## config.mk

```make
export PLATFORM = ihp-sg13g2
export DESIGN_NAME = mips_multicycle_ctrl
export DESIGN_NICKNAME = d
export VERILOG_FILES = /design/src/rtl/mips_multicycle_ctrl.sv
export SDC_FILE = /design/constraint.sdc
export NUM_CORES = 1
export LEC_CHECK = 0
export ABC_AREA = 1
export BUFFER_PORTS_ARGS = -buffer_cell sg13g2_buf_2
export CAP_MARGIN = 20
export CORE_MARGIN = 24
export CORE_UTILIZATION = 59
export DETAILED_ROUTE_END_ITERATION = 6
export PLACE_DENSITY = 0.87
export SLEW_MARGIN = 20
export SYNTH_ARGS = -nofsm -noshare
export SYNTH_HDL_FRONTEND = slang
export SYNTH_SLANG_ARGS = --single-unit
```

## constraint.sdc

```tcl
create_clock -name clk -period 4.32 [get_ports clk]
set_input_delay 0.864 -clock clk [delete_from_list [all_inputs] [get_ports clk]]
set_output_delay 0.864 -clock clk [all_outputs]
set_load 0.03 [all_outputs]
```

## src/rtl/mips_multicycle_ctrl.sv

```systemverilog
// Multi-cycle MIPS control sequencer: one state per clock, Moore strobes from the current state,
// memory ready handshake with timeout, retired-instruction counter and sticky trap flags.
module mips_multicycle_ctrl #(
  parameter int unsigned MEM_TIMEOUT = 255,
  parameter int unsigned CNT_W       = 32
) (
  input  logic             clk,
  input  logic             rst_n,
  input  logic [5:0]       opcode,
  input  logic             zero,
  input  logic             mem_ready,
  output logic             pc_write,
  output logic             pc_write_cond,
  output logic             i_or_d,
  output logic             mem_read,
  output logic             mem_write,
  output logic             ir_write,
  output logic             mem_to_reg,
  output logic             reg_dst,
  output logic             reg_write,
  output logic             alu_src_a,
  output logic [1:0]       alu_src_b,
  output logic [1:0]       alu_op,
  output logic [1:0]       pc_source,
  output logic [3:0]       state,
  output logic             instr_done,
  output logic [CNT_W-1:0] instret,
  output logic             illegal_op,
  output logic             bus_error
);

  typedef enum logic [3:0] {
    StFetch   = 4'd0,
    StDecode  = 4'd1,
    StMemAddr = 4'd2,
    StMemRd   = 4'd3,
    StMemWb   = 4'd4,
    StMemWr   = 4'd5,
    StRExec   = 4'd6,
    StRWb     = 4'd7,
    StBranch  = 4'd8,
    StJump    = 4'd9,
    StIExec   = 4'd10,
    StIWb     = 4'd11,
    StTrap    = 4'd12
  } state_e;

  localparam logic [5:0] OpR    = 6'b000000;
  localparam logic [5:0] OpLw   = 6'b100011;
  localparam logic [5:0] OpSw   = 6'b101011;
  localparam logic [5:0] OpBeq  = 6'b000100;
  localparam logic [5:0] OpJ    = 6'b000010;
  localparam logic [5:0] OpAddi = 6'b001000;
  localparam logic [7:0] WaitLast = 8'(MEM_TIMEOUT - 1);

  state_e           state_q, state_d;
  logic [5:0]       opcode_q;
  logic [7:0]       wait_q, wait_d;
  logic [CNT_W-1:0] instret_q;
  logic             illegal_q, illegal_d;
  logic             bus_err_q, bus_err_d;
  logic             waiting, timeout;

  // Branch condition is resolved in the datapath.
  logic unused_zero;
  assign unused_zero = zero;

  assign waiting = (state_q == StFetch || state_q == StMemRd || state_q == StMemWr) && !mem_ready;
  // The limit-th stalled cycle traps; a ready in that same cycle completes normally.
  assign timeout = waiting && (wait_q == WaitLast);

  always_comb begin
    state_d   = state_q;
    illegal_d = illegal_q;
    bus_err_d = bus_err_q;
    unique case (state_q)
      StFetch: begin
        if (mem_ready) state_d = StDecode;
        else if (timeout) begin
          state_d   = StTrap;
          bus_err_d = 1'b1;
        end
      end
      StDecode: begin
        unique case (opcode)
          OpR:        state_d = StRExec;
          OpLw, OpSw: state_d = StMemAddr;
          OpBeq:      state_d = StBranch;
          OpJ:        state_d = StJump;
          OpAddi:     state_d = StIExec;
          default: begin
            state_d   = StTrap;
            illegal_d = 1'b1;
          end
        endcase
      end
      StMemAddr: state_d = (opcode_q == OpLw) ? StMemRd : StMemWr;
      StMemRd, StMemWr: begin
        if (mem_ready) state_d = (state_q == StMemRd) ? StMemWb : StFetch;
        else if (timeout) begin
          state_d   = StTrap;
          bus_err_d = 1'b1;
        end
      end
      StRExec:  state_d = StRWb;
      StIExec:  state_d = StIWb;
      StMemWb, StRWb, StIWb, StBranch, StJump: state_d = StFetch;
      default:  state_d = StTrap;
    endcase
    wait_d = (state_d != state_q) ? 8'd0 : (waiting ? wait_q + 8'd1 : wait_q);
  end

  // Strobes are forced low while reset is held so an aborted instruction issues nothing.
  always_comb begin
    pc_write      = 1'b0;
    pc_write_cond = 1'b0;
    i_or_d        = 1'b0;
    mem_read      = 1'b0;
    mem_write     = 1'b0;
    ir_write      = 1'b0;
    mem_to_reg    = 1'b0;
    reg_dst       = 1'b0;
    reg_write     = 1'b0;
    alu_src_a     = 1'b0;
    alu_src_b     = 2'd0;
    alu_op        = 2'd0;
    pc_source     = 2'd0;
    instr_done    = 1'b0;
    if (rst_n) begin
      unique case (state_q)
        StFetch: begin
          mem_read  = 1'b1;
          alu_src_b = 2'd1;
          pc_write  = mem_ready;
          ir_write  = mem_ready;
        end
        StDecode:  alu_src_b = 2'd3;
        StMemAddr: begin
          alu_src_a = 1'b1;
          alu_src_b = 2'd2;
        end
        StMemRd: begin
          mem_read = 1'b1;
          i_or_d   = 1'b1;
        end
        StMemWb: begin
          reg_write  = 1'b1;
          mem_to_reg = 1'b1;
          instr_done = 1'b1;
        end
        StMemWr: begin
          mem_write  = 1'b1;
          i_or_d     = 1'b1;
          instr_done = mem_ready;
        end
        StRExec: begin
          alu_src_a = 1'b1;
          alu_op    = 2'd2;
        end
        StRWb: begin
          reg_write  = 1'b1;
          reg_dst    = 1'b1;
          instr_done = 1'b1;
        end
        StBranch: begin
          alu_src_a     = 1'b1;
          alu_op        = 2'd1;
          pc_write_cond = 1'b1;
          pc_source     = 2'd1;
          instr_done    = 1'b1;
        end
        StJump: begin
          pc_write   = 1'b1;
          pc_source  = 2'd2;
          instr_done = 1'b1;
        end
        StIExec: begin
          alu_src_a = 1'b1;
          alu_src_b = 2'd2;
        end
        StIWb: begin
          reg_write  = 1'b1;
          instr_done = 1'b1;
        end
        default: ;
      endcase
    end
  end

  always_ff @(posedge clk or negedge rst_n) begin
    if (!rst_n) begin
      state_q   <= StFetch;
      opcode_q  <= 6'd0;
      wait_q    <= 8'd0;
      instret_q <= '0;
      illegal_q <= 1'b0;
      bus_err_q <= 1'b0;
    end else begin
      state_q   <= state_d;
      wait_q    <= wait_d;
      illegal_q <= illegal_d;
      bus_err_q <= bus_err_d;
      if (state_q == StDecode) opcode_q <= opcode;
      if (instr_done) instret_q <= instret_q + CNT_W'(1);
    end
  end

  assign state      = state_q;
  assign instret    = instret_q;
  assign illegal_op = illegal_q;
  assign bus_error  = bus_err_q;

endmodule

```

=== Word level (Yosys, flattened, before mapping) ===
Index checks and enable logic that the tools add are counted.

* Register bits: 52
* Bits of input ports: 10
* Output and inout bits: 55
* Word-level logic and storage cells: 85

* Reduce and logical (&&, ||, !) cells: 19
* Add/sub/neg operators: 2
* Multiplexer cells: 37
* Bitwise logic cells: 2
* Equal/unequal tests: 19

{| class="wikitable"
|+ Operators with widths
! cell !! count
|-
| adder 32 x 1 -> 32 bit, second input constant || 1
|-
| one-hot mux 4 bit (7 select lines) || 1
|-
| 2-to-1 mux 1 bit || 20
|-
| one-hot mux 4 bit (5 select lines) || 1
|-
| equality test 6 bit, second input constant || 3
|-
| equality test 4 x 3 -> 1 bit, second input constant || 4
|-
| equality test 4 bit, second input constant || 4
|-
| 2-to-1 mux 8 bit || 2
|-
| 2-to-1 mux 4 bit || 3
|-
| adder 8 x 1 -> 8 bit, second input constant || 1
|-
| equality test 4 x 2 -> 1 bit, second input constant || 2
|-
| equality test 8 bit, second input constant || 1
|-
| one-hot mux 2 bit (2 select lines) || 2
|-
| OR reduction 2 bit || 4
|-
| equality test 6 x 2 -> 1 bit, second input constant || 1
|-
| equality test 6 x 3 -> 1 bit, second input constant || 1
|-
| equality test 6 x 4 -> 1 bit, second input constant || 1
|-
| logical NOT 6 bit || 1
|-
| 2-to-1 mux 2 bit || 3
|-
| 2-to-1 mux 3 bit || 2
|-
| one-hot mux 2 bit (3 select lines) || 1
|-
| OR reduction 3 bit || 2
|-
| OR reduction 6 bit || 1
|-
| OR reduction 5 bit || 1
|-
| 12 further kinds || 16
|}

=== Longest topological paths before layout ===
Gate-level depths: netlist of the first run.

* Depth after elaboration: 10
* Gate-level depth with buffers: 17
* Gate-level depth less buffers: 17

=== Least setup slack after synthesis of the first run ===
OpenSTA, ideal clock, no wires.

* Path type: input port to output port
* From: input port rst_n
* To: output port alu_src_a
* Arrival time: 1709 ps
* Path slack: 1747 ps
* Path buffers: 0
* Cell stages on the path: 3
* Path through: inv_1 nor4_1 a21o_1

* Word-level cells in the longest chain between the ends: 1

{| class="wikitable"
|+ RTL lines
! what !! RTL line !! RTL
|-
| from (decl) || 8 || <nowiki>input logic rst_n,</nowiki>
|-
| 2-to-1 mux 1 bit || 129 || <nowiki>if (rst_n) begin</nowiki>
|-
| to (decl) || 21 || <nowiki>output logic alu_src_a,</nowiki>
|}

Every way passes these cells.

=== Final worst setup path of the first run ===
* From: input port rst_n
* To: output port pc_write

* Word-level cells in the longest chain between the ends: 1

{| class="wikitable"
|+ RTL lines
! what !! RTL line !! RTL
|-
| 2-to-1 mux 1 bit || 129 ||
|-
| to (decl) || 12 || <nowiki>output logic pc_write,</nowiki>
|}

Every way passes these cells.

==> reports/metrics.cfg, run 1 <==
[worst_setup_path]
endpoint_kind=output pin
cp_common_cell=buf_2
crit_chain=buf_2 > inv_1 > buf_1 > nor4_1 > or2_1 > buf_2
cp_data_required_time_ps=3460
worstRegToRegCells=12
path_buf_inv=4
path_delay_family=buffers and inverters
crit_slowest_cell=nor4_1
cp_num_cells=6
arrival_ps=1700
startpoint_type=input port
max_stage_delay_ps=210
critPathKind=input port to output pin
worstPathMaxFanout=8

[clock_network]
cts_hold_buf=0
cts_tree=done
cts.clk_slew.worst_paths_ps=50
clockBufferDepth=2
cts-root-buf=buf_4
clk-insertion-delay-late_ps=230
cts_resized=0
h-tree-depth=3
post-cts-setup-buffer-count=0
cts_buffers=9
cts_sinks=52

[grt]
grt_use_metal3_pct=9.449
grt_overflow=0
use_metal4_pct=0
grt_pass1_wl_um=14900
antenna_found_initial=0
grt_max_degree=9
grt_pass1_vias=2380
grtUsagemetal2_pct=18.16
track_usage_pct=6.641
top_usage_layer=Metal2

[floorplan]
die-area_mm2=0.01940
io_pins=65
die_x_um=139.3
die_height_um=139.3
start_util_pct=62.01
coreArea_mm2=0.007929
rows=23
taps=0

[yosys]
synth_area_leaders=dfrbpq_1 (52%), nand2_1 (7.2%), nor2_1 (5.5%)
synth.avg_cell_area_um2=15.46
yosysSeqAreaShare_pct=51.81
yosysUniqueCellTypes=27
synth_area_mm2=0.004917
yosys_register_bits=52
synth_top_area_share_pct=51.81
yosysTopAreaCell=dfrbpq_1
synth_nets=328
synthCells=318
yosys_warnings=1

[final_layout]
final_cells=401
drive_above_1_share_pct=22.19
antenna_cells=0
area_growth_pct=15.76
layout.nets=409
final_util_pct=71.78

[power]
p_sw_uw=377.8
leakage_nw=169.2
pwr_density_cell_mw_per_mm2=232.7
sequentialPowerShare_pct=59.7
power_mw=1.325
swShare_pct=28.52
vdd_ir_drop_max_mv=1.531
intPower_uw=946.6
pwr-share-clk_pct=13.4
combPwrFrac_pct=26.9

[sta]
setup_ws_ps=1752
min_period_over_period_pct=59.44
rsz0062_at_grt=no
max_slew_margin_pct=83.16
setup_tns_ps=0
tightest_slew_ps=422.2
finalHoldViolCount=0
finalSetupViolCount=0
fmax_mhz=389.4
drv_fanout=0
skew_ps=5.130
post-route-min-period_ps=2568
slew_violations=0

[place]
place_hpwl_um=7617
place_ws_ps=1745
port_buffers=63
dpl.cell_count=388
gp_congestion=0.5192

[drt]
wl_um=9257
ant_nets=0
firstDrtPassIters=5
wl_per_cell_um=23.08
vias=2342
drt_iter0_markers=167
drc=0
wl_metal2_um=5251
wl_metal3_um=3766
metal4_length_um=239
via_per_inst=5.840

[min_path]
hold_class=flip-flop to flip-flop
hold_depth=1

[outcome]
status=finished, final reports clean

[run]
maxCapViolations=0

## final timing paths
check	endpoint	start	slack, ps
worst min register to register	bus_error	bus_error	290
max in group asynchronous	instret[5]	rst_n	2810
worst min-delay path	bus_error	bus_error	290
worst max register to register	wait_q[5]	state[2]	2090
min in group asynchronous	instret[25]	rst_n	870
worst max-delay path	pc_write	rst_n	1750
## power groups by stage
| stage | clock network, mW | logic, mW | registers, mW |
|---|---|---|---|
| 6_report | 0.177 | 0.356 | 0.791 |
| 5_1_grt | 0.201 | 0.393 | 0.799 |
| 4_1_cts | 0.182 | 0.358 | 0.792 |
| 3_5_place_dp | 0 | 0.357 | 0.800 |
| 3_3_place_gp | 0 | 0.347 | 0.797 |
| 2_1_floorplan | 0 | 0.201 | 0.835 |
## synthesized netlist by cell type
| master | n |
|---|---|
| inv_1 | 39 |
| nand2b_1 | 6 |
| a21o_1 | 2 |
| xnor2_1 | 16 |
| inv_2 | 1 |
| xor2_1 | 11 |
| inv_4 | 3 |
| a21oi_1 | 14 |
| nand4_1 | 10 |
| nand2_2 | 5 |
| a22oi_1 | 1 |
| mux2_1 | 2 |
| dfrbpq_1 | 52 |
| nor2b_1 | 3 |
| nand2_1 | 49 |
| nor2_1 | 37 |
| and2_1 | 3 |
| o21ai_1 | 12 |
| buf_1 | 5 |
| nor2b_2 | 2 |
| nor4_1 | 8 |
| and3_1 | 1 |
| nor3_2 | 4 |
| nand3_1 | 14 |
| nor3_1 | 15 |
| nor2_2 | 2 |
| or2_1 | 1 |
## per-layer routing
metal	vias up	share of wire, %
Metal1	1239	-
Metal2	1063	57
Metal3	40	41
Metal4	0	2.6
Metal5	-	0
## worst register-to-register path, stage delays in order, from the launching register on
cell and delay [ps]:
dfrbpq_1 200, buf_1 160, nor2_1 210, nand2_1 250, buf_1 180, inv_1 70, nand3_1 110, and2_1 130
nand2_1 50, nand2_1 60, a21oi_1 100, nand4_1 390, nor3_1 170
## registers in the layout, summed over array words and instances, names as in the netlist
signal,flops
opcode_q,6
instret,32
state,4
illegal_op,1
bus_error,1
wait_q,8
## layout make-up
| class | instances | area [um2] |
|---|---|---|
| flip-flops and latches | 52 | 2547 |
| fillers | 381 | 2237 |
| multi-input cells | 218 | 2081 |
| repair buffers | 75 | 658.6 |
| inverters | 43 | 252.2 |
| clock buffers | 9 | 130.6 |
| clock inverters | 4 | 21.77 |
## logic make-up after synthesis
| family | count (synthesis) | synth area share (%) |
|---|---|---|
| AOI/OAI and AO/OA | 29 | 5.534 |
| xor gates and xnor gates | 27 | 7.971 |
| buffers and inverters | 48 | 5.867 |
| DFF | 52 | 51.81 |
| muxes | 2 | 0.7380 |
| and+or+nand+nor | 160 | 28.08 |
## per-stage QoR
| stage | cell area (um2) | hold slack (ps) |
|---|---|---|
| 2_1_floorplan | 4917 | 265.8 |
| 3_3_place_gp | 5539 | 267.9 |
| 3_5_place_dp | 5539 | 271.6 |
| 4_1_cts | 5692 | 287.7 |
| 5_1_grt | 5692 | 302.3 |
| 6_report | 5692 | 288.8 |
## placed cells by master (no fill, tap or decap)
master    synthesis  routed
nor3_1           15      15
nand4_1          10      10
nor3_2            4       4
or2_1             1       1
inv_4             3       3
nor2b_2           2       2
and2_1            3       3
nand2_2           5       5
nor4_1            8       8
nor2_2            2       2
xnor2_1          16      16
mux2_1            2       2
buf_4             0       9
dfrbpq_1         52      52
a21o_1            2       2
nand3_1          14      14
xor2_1           11      11
nand2_1          49      49
buf_2             0      63
nor2b_1           3       3
a22oi_1           1       1
buf_1             5      12
nand2b_1          6       6
inv_2             1       1
inv_1            39      43
a21oi_1          14      14
and3_1            1       1
o21ai_1          12      12
nor2_1           37      37
Note: power is estimated with default switching activity, not from simulation.
==> run 2, diff against run 1 <==
--- a/config.mk
+++ b/config.mk
@@ -9,9 +9,9 @@
 export BUFFER_PORTS_ARGS = -buffer_cell sg13g2_buf_2
 export CAP_MARGIN = 20
 export CORE_MARGIN = 24
-export CORE_UTILIZATION = 59
+export CORE_UTILIZATION = 55
 export DETAILED_ROUTE_END_ITERATION = 6
-export PLACE_DENSITY = 0.87
+export PLACE_DENSITY = 0.82
 export SLEW_MARGIN = 20
 export SYNTH_ARGS = -nofsm -noshare
 export SYNTH_HDL_FRONTEND = slang
==> constraint.sdc (replaced) <==
create_clock -name clk -period 2.62 [get_ports clk]
set_input_delay 0.524 -clock clk [delete_from_list [all_inputs] [get_ports clk]]
set_output_delay 0.524 -clock clk [all_outputs]
set_load 0.03 [all_outputs]
==> run 2 against run 1 <==
- clock-buffer cell count stayed put
- sequential share of layout area shrank 0.057 points
- die area up 4.7%
- non-clock buffer count is 1 higher
- global-route usage down 0.15 points
- register-to-register slack worse by 1700 ps
- cell count up 0.25%
- via count decreased by 3.5%
- worst setup slack got worse by 1300 ps
- highest routed layer unchanged
==> reports/metrics.cfg, run 2 (synthesis results as in run 1) <==
[outcome]
status=finished, final reports clean

[final_layout]
antenna_cells=0
final_common_cell=buf_2
design_area_mm2=0.005699
drive_above_1_share_pct=22.14
largest_reg_flops=32
final_cell_mix=buf_2 (63), dfrbpq_1 (52), nand2_1 (49), inv_1 (43), nor2_1 (37)
fillers=430
area_growth_pct=15.90
layout.nets=410
final_util_pct=66.77

[worst_setup_path]
arrival_ps=2310
worstRegToRegCells=13
rrSetupSlack_ps=420
worstPathMaxFanout=8
crit_slowest_cell=nand4_1
cp_data_required_time_ps=2740
r2r_start=state[2]
crit_start=state[2]
path_delay_family=simple AND/OR/NAND/NOR gates
startpoint_type=flip-flop
crit_chain=buf_1 > inv_2 > nor2_1 > nand3_1 > nand3_1 > nand2_2 > nor3_2 > nand4_1 > nor3_2 > nand3_1 > nor3_2 > nand3_1 > nand2_1
r2r-end=instret[29]
endpoint_kind=flip-flop
critPathKind=flip-flop to flip-flop
max_stage_delay_ps=230
path_buf_inv=2
cp_common_cell=nand3_1

[sta]
slew_violations=0
finalHoldViolCount=0
fmax_mhz=455.2
max_slew_margin_pct=84.45
tightest_slew_ps=389.8
rsz0062_at_grt=no
post-route-min-period_ps=2197
drv_fanout=0
finalSetupViolCount=0
min_period_over_period_pct=83.85
setup_tns_ps=0
skew_ps=6.035
setup_ws_ps=423.0

[clock_network]
clockBufferDepth=2
cts.clk_slew.worst_paths_ps=50
cts_hold_buf=0
clk-insertion-delay-late_ps=230
cts-root-buf=buf_4
cts_resized=0
cts_buffers=9
cts_tree=done
cts_sinks=52
post-cts-setup-buffer-count=0
h-tree-depth=3

[floorplan]
start_util_pct=57.61
taps=0
coreArea_mm2=0.008535
io_pins=65
die_height_um=142.6
die-area_mm2=0.02032
die_x_um=142.6
rows=24

[place]
place_area_mm2=0.005547
gp_congestion=0.4945
place_hpwl_um=7738
port_buffers=63
place_ws_ps=417.1

[drt]
drc=0
ant_nets=0
via_per_inst=5.624
drt_iter0_markers=153
wl_per_cell_um=23.21
vias=2261
firstDrtPassIters=4
wl_um=9329

[min_path]
hold_class=flip-flop to flip-flop
min_to=illegal_op
hold_start=illegal_op
hold_depth=1

[grt]
grt_pass1_wl_um=14910
track_usage_pct=6.495
grt_max_degree=9
antenna_found_initial=0
grt_pass1_vias=2367
grt_overflow=0

[power]
leakage_nw=205.7
pwr_density_cell_mw_per_mm2=384.9
power_mw=2.194
vdd_ir_drop_max_mv=4.047

[run]
maxCapViolations=0

-- run 2: through the flow --
step / std cells / hold WS (ps)
final: 402 / 282.9
after global routing: 402 / 304.8
after detailed placement: 389 / 275.2
after CTS: 402 / 288.3
after floorplan: 318 / 265.8
after global placement: 389 / 273.3
-- run 2: how the worst max path moves through the flow --
stage          depth (start not counted)  slack, ps     endpoint
6_report                              13        420  instret[29]
4_1_cts                               13        450  instret[29]
3_3_place_gp                          12        510  instret[29]
3_5_place_dp                          12        420  instret[29]
2_1_floorplan                          3        730    alu_src_a
5_1_grt                               13        200  instret[29]
-- run 2: area by class of cell --
class	count	area, um2	area share, %
multi-input cells	218	2081	36.52
inverters	43	252.2	4.425
clock buffers	9	130.6	2.292
flip-flops and latches	52	2547	44.70
clock inverters	4	21.77	0.3820
repair buffers	76	665.9	11.68
-- run 2: routing by layer --
| metal | routed length [um] | part of all wire (%) | vias to the layer above | GRT usage (%) |
|---|---|---|---|---|
| Metal5 | 0 | 0 | - | 0 |
| Metal4 | 212 | 2.3 | 0 | 0.1848 |
| Metal3 | 3843 | 41 | 45 | 9.601 |
| Metal2 | 5273 | 57 | 976 | 17.12 |
| Metal1 | - | - | 1240 | - |
-- run 2: power breakdown --
group          switching (mW)  internal, mW
clock network           0.168         0.131
registers              0.0714          1.23
logic                   0.392         0.199
==> run 3, diff against run 2 <==
==> constraint.sdc (replaced) <==
create_clock -name clk -period 2.1 [get_ports clk]
set_input_delay 0.42 -clock clk [delete_from_list [all_inputs] [get_ports clk]]
set_output_delay 0.42 -clock clk [all_outputs]
set_load 0.03 [all_outputs]
==> run 3 against run 2 <==
- via count up 3.6%
- cell area is 0.48% higher
- worst setup slack lost 200 ps
- sequential power grew 26%
- highest routed layer unchanged
- routed wire length grew 0.92%
==> reports/metrics.cfg, run 3 (synthesis results as in run 1) <==
[outcome]
status=finished, final reports clean

[drt]
drc=0
drt_iter0_markers=205
via_per_inst=5.800
top_layer=Metal4
wl_metal2_um=5334
vias=2343
wl_metal3_um=3844
firstDrtPassIters=4
wl_per_cell_um=23.30
ant_nets=0
metal4_length_um=236
wl_um=9415

[run]
maxCapViolations=0

[worst_setup_path]
arrival_ps=1990
max_stage_delay_ps=260
cp_data_required_time_ps=2210
cp_common_cell=nand2_1
critPathKind=flip-flop to flip-flop
crit_chain=inv_4 > nand2_1 > nor2_1 > nor2_1 > nand3_1 > nand2_2 > nor2_2 > nand2_1 > nor2_1 > nand2_1 > nor2b_2 > nand2_1 > nor2b_2 > nand2_1 > nor2_1 > nand2_1 > xnor2_1
endpoint_kind=flip-flop
startpoint_type=flip-flop
worstPathMaxFanout=5
crit_slowest_cell=dfrbpq_1

[sta]
slew_violations=0
post-route-min-period_ps=1881
setup_ws_ps=218.7
min_period_over_period_pct=89.59
max_slew_margin_pct=87.48
whs_ps=288.5
finalSetupViolCount=0
skew_ps=3.440
setup_tns_ps=0
rsz0062_at_grt=no
finalHoldViolCount=0
fmax_mhz=531.5
tightest_slew_ps=313.9
drv_fanout=0

[final_layout]
area_growth_pct=16.46
antenna_cells=0
drive_above_1_share_pct=23.27
final_util_pct=67.09
fillers=433
design_area_mm2=0.005726
largest_reg_flops=32
final_cell_mix=buf_2 (63), dfrbpq_1 (49), nand2_1 (48), inv_1 (43), nor2_1 (36)
final_common_cell=buf_2
final_cells=404
layout.nets=412

[clock_network]
cts_hold_buf=0
cts_sinks=52
cts.clk_slew.worst_paths_ps=50
cts_tree=done
cts_buffers=9
clockBufferDepth=2
cts-root-buf=buf_4
h-tree-depth=3
clk-insertion-delay-late_ps=230

[floorplan]
coreArea_mm2=0.008535
start_util_pct=57.61
die-area_mm2=0.02032
io_pins=65
die_height_um=142.6
rows=24
die_x_um=142.6
taps=0

[grt]
grt_pass1_vias=2397
grt_pass1_wl_um=15230
grt_overflow=0
antenna_found_initial=0
track_usage_pct=6.605
grt_max_degree=9

[min_path]
hold_class=flip-flop to flip-flop

[place]
gp_congestion=0.4931
dpl.cell_count=391
place_area_mm2=0.005561
port_buffers=63
place_hpwl_um=7722
place_ws_ps=151.9

[power]
vdd_ir_drop_max_mv=3.654
leakage_nw=202.7
power_mw=2.749
pwr_density_cell_mw_per_mm2=480.1

[run 3: cell types whose count changed in the layout (fill, tap and decap cells not counted)]
cell      before  now
dfrbpq_1      52   49
dfrbpq_2       0    3
buf_1         13   15
nand2_1       49   48
nand2_2        5    6
nor2_1        37   36
nor2_2         2    3
[run 3: repair_timing]
| item | 4_1_cts | 5_1_grt |
|---|---|---|
| endpoints found under the setup margin | 0 | 2 |
| setup buffers | 0 | 0 |
| resized for setup | 0 | 5 |
[run 3: path summary, 6_finish.rpt]
check / from / endpoint / slack [ps] / cells past startpoint
max: state[1] / instret[11] / 220 / 17
min reg2reg: bus_error / bus_error / 290 / 1
min: bus_error / bus_error / 290 / 1
max in group asynchronous: rst_n / illegal_op / 1120 / 3
max reg2reg: state[1] / instret[11] / 220 / 17
min in group asynchronous: rst_n / instret[14] / 430 / 1
[run 3: cell type report]
class / count / area, um2 / share of cell area [%]
flip-flops and latches: 52 / 2553 / 44.58
multi-input cells: 218 / 2088 / 36.47
repair buffers: 78 / 680.4 / 11.88
inverters: 43 / 252.2 / 4.404
clock buffers: 9 / 130.6 / 2.281
clock inverters: 4 / 21.77 / 0.3802
[run 3: where the power goes]
group | switching (mW) | internal (mW) | total [mW]
combinational | 0.481 | 0.257 | 0.738
sequential | 0.102 | 1.54 | 1.64
clock | 0.203 | 0.164 | 0.367
[run 3: critical path: cells and delay by family (launching register included)]
| family | cells | cell delay (ps) |
|---|---|---|
| simple gates | 15 | 1320 |
| buf+inv | 1 | 60 |
| xor+xnor | 1 | 110 |
| flops | 1 | 260 |
[run 3: routing by layer]
layer	global-route usage [%]	vias up
Metal1	-	1240
Metal2	17.65	1039
Metal3	9.583	64
Metal4	0.1848	0
Metal5	0	-
